[src/rtl/mc_sequencer.sv]
`timescale 1ns/1ps
`default_nettype none
// ============================================================================
// Module   : mc_sequencer
// Purpose  : Single-clock multi-cycle sequencer for the SPIM datapath. Each
//            instruction is stepped through FETCH, DECODE, EXEC, MEM and WB.
//            The sequencer drives the datapath enables, mux selects and aluop.
//            It issues handshaked instruction/data memory requests, and those
//            memories may insert wait states.
// Build    : define MC_SEQ_PERF_EN to include the 32-bit retired-instruction
//            counter. When it is undefined, retired_cnt is tied to zero.
// Ports    : clk, reset (sync, active-high), run, opcode[5:0], zero, mem_ready
//            -> imem_req, dmem_req, dmem_we, pc_we, pc_sel, ir_we, reg_we,
//               regdst, memtoreg, alusrc, aluop[1:0], state[2:0], halted,
//               err_illegal, err_timeout, retired_cnt[31:0]
// Revision : 1.0 - initial release
// ============================================================================
module mc_sequencer #(
  parameter int TIMEOUT = 16,
  parameter int TO_W    = 5
) (
  input  logic        clk,
  input  logic        reset,
  input  logic        run,
  input  logic [5:0]  opcode,
  input  logic        zero,
  input  logic        mem_ready,
  output logic        imem_req,
  output logic        dmem_req,
  output logic        dmem_we,
  output logic        pc_we,
  output logic        pc_sel,
  output logic        ir_we,
  output logic        reg_we,
  output logic        regdst,
  output logic        memtoreg,
  output logic        alusrc,
  output logic [1:0]  aluop,
  output logic [2:0]  state,
  output logic        halted,
  output logic        err_illegal,
  output logic        err_timeout,
  output logic [31:0] retired_cnt
);

  localparam logic [2:0] S_IDLE   = 3'd0;
  localparam logic [2:0] S_FETCH  = 3'd1;
  localparam logic [2:0] S_DECODE = 3'd2;
  localparam logic [2:0] S_EXEC   = 3'd3;
  localparam logic [2:0] S_MEM    = 3'd4;
  localparam logic [2:0] S_WB     = 3'd5;
  localparam logic [2:0] S_ERR    = 3'd7;

  localparam logic [1:0] C_R   = 2'd0;
  localparam logic [1:0] C_LW  = 2'd1;
  localparam logic [1:0] C_SW  = 2'd2;
  localparam logic [1:0] C_BEQ = 2'd3;

  localparam logic [TO_W-1:0] TIMEOUT_C = TO_W'(TIMEOUT);

  logic [2:0]      state_q, state_d;
  logic [1:0]      cls_q, cls_d;
  logic [TO_W-1:0] wait_q, wait_d;
  logic            err_illegal_q, err_illegal_d;
  logic            err_timeout_q, err_timeout_d;

  logic [TO_W-1:0] wait_inc;
  logic [2:0]      boundary_state;

  assign wait_inc       = wait_q + TO_W'(1);
  // At an instruction boundary, run decides whether to continue or park.
  assign boundary_state = run ? S_FETCH : S_IDLE;

  // --------------------------------------------------------------------------
  // State register
  // --------------------------------------------------------------------------
  always_ff @(posedge clk) begin
    if (reset) begin
      state_q       <= S_IDLE;
      cls_q         <= C_R;
      wait_q        <= '0;
      err_illegal_q <= 1'b0;
      err_timeout_q <= 1'b0;
    end else begin
      state_q       <= state_d;
      cls_q         <= cls_d;
      wait_q        <= wait_d;
      err_illegal_q <= err_illegal_d;
      err_timeout_q <= err_timeout_d;
    end
  end

  // --------------------------------------------------------------------------
  // Next-state logic
  // --------------------------------------------------------------------------
  always_comb begin
    state_d       = state_q;
    cls_d         = cls_q;
    // The wait counter is zero whenever it is not counting. This makes it
    // start from zero on every entry into FETCH or MEM.
    wait_d        = '0;
    err_illegal_d = err_illegal_q;
    err_timeout_d = err_timeout_q;

    case (state_q)
      S_IDLE: begin
        if (run) state_d = S_FETCH;
      end

      S_FETCH: begin
        // Check mem_ready first, so a completion on the last allowed wait
        // cycle still succeeds.
        if (mem_ready) begin
          state_d = S_DECODE;
        end else if (wait_inc == TIMEOUT_C) begin
          err_timeout_d = 1'b1;
          state_d       = S_ERR;
        end else begin
          wait_d = wait_inc;
        end
      end

      S_DECODE: begin
        case (opcode)
          6'b000000: begin cls_d = C_R;   state_d = S_EXEC; end
          6'b100011: begin cls_d = C_LW;  state_d = S_EXEC; end
          6'b101011: begin cls_d = C_SW;  state_d = S_EXEC; end
          6'b000100: begin cls_d = C_BEQ; state_d = S_EXEC; end
          default: begin
            err_illegal_d = 1'b1;
            state_d       = S_ERR;
          end
        endcase
      end

      S_EXEC: begin
        case (cls_q)
          C_R:     state_d = S_WB;
          C_LW,
          C_SW:    state_d = S_MEM;
          default: state_d = boundary_state;  // BEQ retires in EXEC
        endcase
      end

      S_MEM: begin
        if (mem_ready) begin
          state_d = (cls_q == C_SW) ? boundary_state : S_WB;
        end else if (wait_inc == TIMEOUT_C) begin
          err_timeout_d = 1'b1;
          state_d       = S_ERR;
        end else begin
          wait_d = wait_inc;
        end
      end

      S_WB: begin
        state_d = boundary_state;
      end

      S_ERR: begin
        state_d = S_ERR;
      end

      default: begin
        // Encoding 6 is unreachable. Recover through IDLE.
        state_d = S_IDLE;
      end
    endcase
  end

  // --------------------------------------------------------------------------
  // Output decode
  // --------------------------------------------------------------------------
  always_comb begin
    imem_req = 1'b0;
    dmem_req = 1'b0;
    dmem_we  = 1'b0;
    pc_we    = 1'b0;
    pc_sel   = 1'b0;
    ir_we    = 1'b0;
    reg_we   = 1'b0;
    regdst   = 1'b0;
    memtoreg = 1'b0;
    alusrc   = 1'b0;
    aluop    = 2'b00;
    halted   = 1'b0;

    case (state_q)
      S_IDLE: begin
        halted = 1'b1;
      end

      S_FETCH: begin
        imem_req = 1'b1;
        ir_we    = mem_ready;
        pc_we    = mem_ready;  // pc_sel stays 0: pc+4
      end

      S_EXEC: begin
        case (cls_q)
          C_R: begin
            aluop = 2'b10;
          end
          C_LW,
          C_SW: begin
            aluop  = 2'b00;
            alusrc = 1'b1;
          end
          default: begin
            aluop  = 2'b01;
            pc_sel = 1'b1;
            pc_we  = zero;
          end
        endcase
      end

      S_MEM: begin
        // Address operands stay stable for the whole wait.
        dmem_req = 1'b1;
        dmem_we  = (cls_q == C_SW);
        aluop    = 2'b00;
        alusrc   = 1'b1;
      end

      S_WB: begin
        reg_we   = 1'b1;
        regdst   = (cls_q == C_R);
        memtoreg = (cls_q == C_LW);
      end

      default: ;
    endcase
  end

  assign state       = state_q;
  assign err_illegal = err_illegal_q;
  assign err_timeout = err_timeout_q;

  // --------------------------------------------------------------------------
  // Optional retired-instruction counter
  // --------------------------------------------------------------------------
`ifdef MC_SEQ_PERF_EN
  logic        retire;
  logic [31:0] retired_cnt_q, retired_cnt_d;

  always_comb begin
    retire = ((state_q == S_EXEC) && (cls_q == C_BEQ))
          || ((state_q == S_MEM)  && (cls_q == C_SW) && mem_ready)
          ||  (state_q == S_WB);
    retired_cnt_d = retired_cnt_q + (retire ? 32'd1 : 32'd0);  // wraps naturally
  end

  always_ff @(posedge clk) begin
    if (reset) retired_cnt_q <= '0;
    else       retired_cnt_q <= retired_cnt_d;
  end

  assign retired_cnt = retired_cnt_q;
`else
  assign retired_cnt = '0;
`endif

endmodule
`default_nettype wire

[config.mk]
export PLATFORM = asap7
export DESIGN_NAME = mc_sequencer
export DESIGN_NICKNAME = d
export VERILOG_FILES = /design/src/rtl/mc_sequencer.sv
export SDC_FILE = /design/constraint.sdc
export NUM_CORES = 1
export LEC_CHECK = 0
export ABC_AREA = 1
export BUFFER_PORTS_ARGS = -buffer_cell BUFx4_ASAP7_75t_R
export CAP_MARGIN = 15
export CORE_MARGIN = 1.2
export CORE_UTILIZATION = 51
export CORNER = TC
export DETAILED_ROUTE_END_ITERATION = 6
export GPL_TIMING_DRIVEN = 0
export PLACE_DENSITY = 0.86
export SLEW_MARGIN = 20
export SYNTH_ARGS = -nofsm -noshare
export SYNTH_HDL_FRONTEND = slang
export SYNTH_SLANG_ARGS = --single-unit
[constraint.sdc]
# times in ps, capacitances in fF
create_clock -name clk -period 510 [get_ports clk]
set_clock_uncertainty 15 [all_clocks]
set_input_delay 0 -clock clk [delete_from_list [all_inputs] [get_ports clk]]
set_output_delay 0 -clock clk [all_outputs]
set_load 0.5 [all_outputs]
==> results.sh, run 1 <==
export IMPL_ant_nets=0
export IMPL_ir_drop_mv=4.26
export IMPL_drv_slew=0
export IMPL_clk_pin_slew_ps=23
export IMPL_fin_crit_sh_pct=53.3
export IMPL_start_util_pct=53.4
export IMPL_synthFlopType="DFFHQNx1"
export IMPL_finalCriticalPeriod_ps=272
export IMPL_clockRootBuffer="BUFx2"
export IMPL_clk_latency_ps=40
export IMPL_area_growth_pct=39.9
export IMPL_max_freq_mhz=3680
export IMPL_dpl_hpwl_um=271
export IMPL_async_flop_share_pct=0
export IMPL_leakagePower_nw=22.6
export IMPL_fin_util_pct=74.8
export IMPL_grt_ovfl_total=0
export IMPL_die_area_sq_um=63.7
export IMPL_hold_class="in2reg"
export IMPL_drcViolationCount=0
export IMPL_drt_initial_drc_count=3
export IMPL_syn_instance_count=147
export IMPL_timing_worst_setup_path_type="reg2out"
export IMPL_cts_setup_buffers=0
export IMPL_h_tree_depth=1
export IMPL_grt_pass1_vias=1208
export IMPL_crit_path_start_kind="register"
export IMPL_port_buffers=27
export IMPL_design_core_area_sq_um=29.7
export IMPL_clock_path_buffers=2
export IMPL_cts_resized=0
export IMPL_route_vias_total=1176
export IMPL_ys_seq_elements=12
export IMPL_tightest_slew_ps=66.6
export IMPL_grt_max_degree=11
export IMPL_cp_max_fo=4
export IMPL_routed_wl_um=299
export IMPL_status="completed"
export IMPL_m4_length_um=30
export IMPL_cts_tree="built"
export IMPL_setup_viol=0
export IMPL_placed_area_sq_um=21.2
export IMPL_routedLengthm2_um=108
export IMPL_m3_wirelength_um=143
export IMPL_p_per_area_nw_per_um2=6180
export IMPL_num_rows=20
export IMPL_grt_use_total_pct=6.02
export IMPL_layout_drive_gt1_share_pct=43.8
export IMPL_ys_types=26
export IMPL_rsz0062_at_grt="false"
export IMPL_io_pins=61
export IMPL_cts_buffers=3
export IMPL_yosysWarnings=1
export IMPL_fin_setup_tns_ps=0
export IMPL_maxCapViolations=0
export IMPL_fillCellCount=163
export IMPL_die_h_um=7.98
export IMPL_fp_dieW_um=7.98
export IMPL_hold_viol_final=0
export IMPL_critPathArrivalTime_ps=257
export IMPL_post_drt_wl_per_cell_um=1.15
export IMPL_grt_pass1_wl_um=515
export IMPL_n_antenna_cell=0
export IMPL_via_per_inst=4.54
export IMPL_gp_congestion=0.476
export IMPL_synth_seq_area_share_pct=22.0
export IMPL_synth_avg_cell_area_sq_um=0.108
export IMPL_maxSlewHeadroom_pct=79.2
export IMPL_clock_sinks=12
export IMPL_postLayoutCellArea_sq_um=22.2
export IMPL_drt_pass1_iter_count=2
export IMPL_worst_setup_path_end_kind="primary output"
export IMPL_netlist_area_sq_um=15.9
export IMPL_required_ps=495
export IMPL_nNetsFinal=231
## cell type report
cell class | count | area (sq um) | area share [%]
buffer | 38 | 3.08 | 13.8
multi-input combinational | 76 | 8.27 | 37.2
clock buffer | 4 | 0.335 | 1.51
timing repair buffer | 37 | 3.48 | 15.7
tie | 32 | 1.40 | 6.30
sequential | 12 | 3.50 | 15.7
inverter | 20 | 1.01 | 4.52
tap | 40 | 1.17 | 5.25
## report_power, final
part | internal [W] | switching (W) | leakage (nW)
clock network | 0.00000959 | 0.00000908 | 0.341
logic | 0.0000418 | 0.0000386 | 19.6
registers | 0.0000342 | 0.00000399 | 2.64
total | 0.0000856 | 0.0000517 | 22.6
## routing by layer
| layer | track usage [%] | share of wire [%] | vias up |
|---|---|---|---|
| M1 | - | - | 532 |
| M2 | 11.2 | 36 | 547 |
| M3 | 12.7 | 48 | 71 |
| M4 | 3.00 | 10 | 26 |
| M5 | 2.37 | 5.4 | 0 |
| M6 | 0 | 0 | 0 |
| M7 | 0 | 0 | - |
## cell families (layout without fill, tap and decap cells)
group           after synthesis  in the layout  synth area share (%)
xor+xnor                      2              2                  2.02
compound gates               23             23                  16.6
simple gates                 51             51                  33.4
flops                        12             12                  22.0
buf+inv                      58             99                  25.7
other cells                   1             32                 0.275
## placed cells by master (no fill, tap or decap), types with 3 or more instances in the layout
cell type and n:
AND2x2 5, AO21x1 4, AOI21x1 9, BUFx2 48
BUFx4 27, DFFHQNx1 12, INVx1 17, NAND2x1 12
NAND3x1 4, NOR2x1 17, NOR3x1 4, OAI21x1 6
OAI22x1 3, TIELOx1 32
## through the flow
step	hold WS [ps]	setup slack, ps	total power (W)	cells
6_report	9.53	238	0.000137	259
5_1_grt	10.6	228	0.000144	259
4_1_cts	8.46	238	0.000138	259
3_5_place_dp	8.82	266	0.000118	245
3_3_place_gp	8.65	268	0.000117	245
2_1_floorplan	-3.68	275	0.0000965	178
## path summary, 6_finish.rpt
check	slack [ps]	startpoint	end	cells past startpoint
setup reg to reg	259	state[0]	state[2]	8
setup / recovery	238	state[1]	memtoreg	5
hold reg to reg	38	err_timeout	err_timeout	1
hold / removal	10	run	state[0]	5
## worst max-delay path, cell delays in order (launching register included)
cell and delay [ps]:
DFFHQNx1 81, INVx2 24, OR3x1 43, INVx1 17, AND3x1 26, BUFx4 24
## what timing repair did
| action | in CTS | in global routing |
|---|---|---|
| setup endpoints to repair | 0 | 0 |
| endpoints found under the hold margin | 8 | 0 |
| hold buffers | 10 | 0 |
## flip-flops by register name, summed over array words and instances, names as in the netlist
name,cells
err_timeout,1
state,3
cls_q,2
wait_q,5
err_illegal,1
## Yosys cell counts, types with 2 or more instances
cell type | n | area, sq um
BUFx2 | 35 | 2.55
INVx1 | 17 | 0.744
NOR2x1 | 17 | 1.49
DFFHQNx1 | 12 | 3.50
NAND2x1 | 12 | 1.05
AOI21x1 | 9 | 1.05
OAI21x1 | 6 | 0.700
AND2x2 | 5 | 0.437
AO21x1 | 4 | 0.350
NAND3x1 | 4 | 0.642
NOR3x1 | 4 | 0.642
OAI22x1 | 3 | 0.437
AND3x1 | 2 | 0.175
INVx2 | 2 | 0.117
NAND2x2 | 2 | 0.292
NOR2x2 | 2 | 0.292
XNOR2x2 | 2 | 0.321
Note: power is estimated with default switching activity, not from simulation.
==> inputs of run 2 (changes only) <==
--- a/config.mk
+++ b/config.mk
@@ -9,11 +9,11 @@
 export BUFFER_PORTS_ARGS = -buffer_cell BUFx4_ASAP7_75t_R
 export CAP_MARGIN = 15
 export CORE_MARGIN = 1.2
-export CORE_UTILIZATION = 51
+export CORE_UTILIZATION = 47
 export CORNER = TC
 export DETAILED_ROUTE_END_ITERATION = 6
 export GPL_TIMING_DRIVEN = 0
-export PLACE_DENSITY = 0.86
+export PLACE_DENSITY = 0.81
 export SLEW_MARGIN = 20
 export SYNTH_ARGS = -nofsm -noshare
 export SYNTH_HDL_FRONTEND = slang
==> constraint.sdc (replaced) <==
# times in ps, capacitances in fF
create_clock -name clk -period 270 [get_ports clk]
set_clock_uncertainty 15 [all_clocks]
set_input_delay 0 -clock clk [delete_from_list [all_inputs] [get_ports clk]]
set_output_delay 0 -clock clk [all_outputs]
set_load 0.5 [all_outputs]
==> run 2 against run 1 <==
Against the previous run:
- the run now ends with hold timing unresolved
- core utilization down 3.4 points
- wire length increased by 6.4%
- power increased by 83%
- setup slack worse by 230 ps
- final cell count down 0.77%
- sequential cell count did not move
- via count is 3.7% higher
- sequential power increased by 90%
- die area is 5.9% higher
- largest power group unchanged
==> results.sh, run 2 (synthesis gave the netlist of run 1 again) <==
export IMPL_io_pins=61
export IMPL_drcViolationCount=0
export IMPL_via_per_inst=4.75
export IMPL_top_register="wait_q"
export IMPL_area_growth_pct=38.8
export IMPL_setup_viol=0
export IMPL_pwr_share_comb_pct=60.1
export IMPL_cp_max_fo=5
export IMPL_largest_reg_flops=5
export IMPL_layout_commonest_cell="BUFx2"
export IMPL_grt_use_total_pct=6.20
export IMPL_nNetsFinal=230
export IMPL_cts_tree="built"
export IMPL_tightest_slew_ps=54.3
export IMPL_hold_ws_ps=-0.276
export IMPL_timing_worst_setup_path_type="reg2out"
export IMPL_worst_setup_path_end_kind="primary output"
export IMPL_routed_wl_um=318
export IMPL_clkPwrFrac_pct=10.9
export IMPL_die_area_sq_um=67.5
export IMPL_required_ps=255
export IMPL_finalCriticalPeriod_ps=259
export IMPL_violations="hold timing"
export IMPL_clk_pin_slew_ps=20
export IMPL_port_buffers=27
export IMPL_pre_cts_ws_ps=26.2
export IMPL_final_cell_mix="BUFx2, TIELOx1, BUFx4"
export IMPL_maxCapViolations=0
export IMPL_gp_congestion=0.473
export IMPL_ir_drop_mv=7.09
export IMPL_leakagePower_nw=22.4
export IMPL_grt_max_degree=11
export IMPL_dpl_hpwl_um=279
export IMPL_worst_slack_ps=10.8
export IMPL_grt_pass1_vias=1248
export IMPL_route_vias_total=1220
export IMPL_power_switching_share_pct=38.4
export IMPL_start_util_pct=51.4
export IMPL_rsz0062_at_grt="false"
export IMPL_hold_class="in2reg"
export IMPL_maxSlewHeadroom_pct=83.0
export IMPL_drt_initial_drc_count=3
export IMPL_p_sw_w=0.0000963
export IMPL_ant_nets=0
export IMPL_drv_slew=0
export IMPL_max_freq_mhz=3860
export IMPL_clockRootBuffer="BUFx2"
export IMPL_fp_dieW_um=8.21
export IMPL_critPathArrivalTime_ps=244
export IMPL_clk_latency_ps=40
export IMPL_drt_pass1_iter_count=2
export IMPL_fin_crit_sh_pct=96.0
export IMPL_cts_buffers=3
export IMPL_cts_setup_buffers=0
export IMPL_hold_viol_final=1
export IMPL_h_tree_depth=1
export IMPL_p_seq_share_pct=28.9
export IMPL_design_core_area_sq_um=30.9
export IMPL_status="complete, but fails checks"
export IMPL_n_antenna_cell=0
export IMPL_post_drt_wl_per_cell_um=1.24
export IMPL_fin_setup_tns_ps=0
export IMPL_layout_drive_gt1_share_pct=43.8
export IMPL_clock_path_buffers=2
export IMPL_p_int_w=0.000155
export IMPL_crit_path_start_kind="register"
export IMPL_die_h_um=8.21
export IMPL_p_per_area_nw_per_um2=11400
export IMPL_grt_pass1_wl_um=550
export IMPL_num_rows=20
export IMPL_clock_sinks=12
export IMPL_grt_ovfl_total=0
[run 2: critical path, stage by stage, from the launching register on]
cell and delay [ps]:
DFFHQNx1 62, BUFx12f 27, INVx8 8, AND3x1 25
BUFx6f 19, AND2x2 23, AO21x1 17, BUFx4 22
[run 2: path summary, 6_finish.rpt]
path | slack, ps | endpoint | cells after the start | from
setup / recovery | 11 | pc_we | 7 | state[0]
hold / removal | -0.3 | cls_q[1] | 5 | opcode[2]
setup reg to reg | 28 | state[1] | 7 | wait_q[0]
hold reg to reg | 38 | err_timeout | 1 | err_timeout
[run 2: power by group through the flow]
stage	Sequential [W]	Combinational, W	Clock (W)
2_1_floorplan	0.0000739	0.000108	0
3_3_place_gp	0.0000743	0.000147	0
4_1_cts	0.0000727	0.000152	0.0000278
6_report	0.0000726	0.000151	0.0000274
5_1_grt	0.0000731	0.000159	0.0000294
3_5_place_dp	0.0000746	0.000148	0
[run 2: per-stage QoR]
step	utilization [%]	cell area [sq um]	power, W	hold slack [ps]	instances
2_1_floorplan	-	17.2	0.000182	-3.68	178
3_3_place_gp	68.5	21.2	0.000221	9.81	245
3_5_place_dp	68.5	21.2	0.000223	10.1	245
4_1_cts	71.4	22.1	0.000252	0.0329	257
5_1_grt	71.4	22.1	0.000262	1.14	257
6_report	71.4	22.1	0.000251	-0.276	257
[run 2: per-layer routing]
metal	wire [um]	vias to the layer above	share of wire (%)	GRT usage (%)
M1	-	529	-	-
M2	117	592	37	11.9
M3	134	74	42	11.5
M4	38	25	12	3.17
M5	28	0	8.8	4.17
M6	0	0	0	0
M7	0	-	0	0
[run 2: final cells by class]
class	instances	area, sq um
fillers	190	8.85
multi-input cells	76	8.27
flip-flops and latches	12	3.51
repair buffers	36	3.41
plain buffers	38	3.08
tie cells	32	1.40
well taps	40	1.17
inverters	20	1.01
clock buffers	3	0.219
[run 2: what timing repair did]
action                                  4_1_cts  5_1_grt
resized for setup                             1        0
endpoints found under the setup margin        1        0
hold endpoints to repair                      8        0
hold buffers                                  9        0
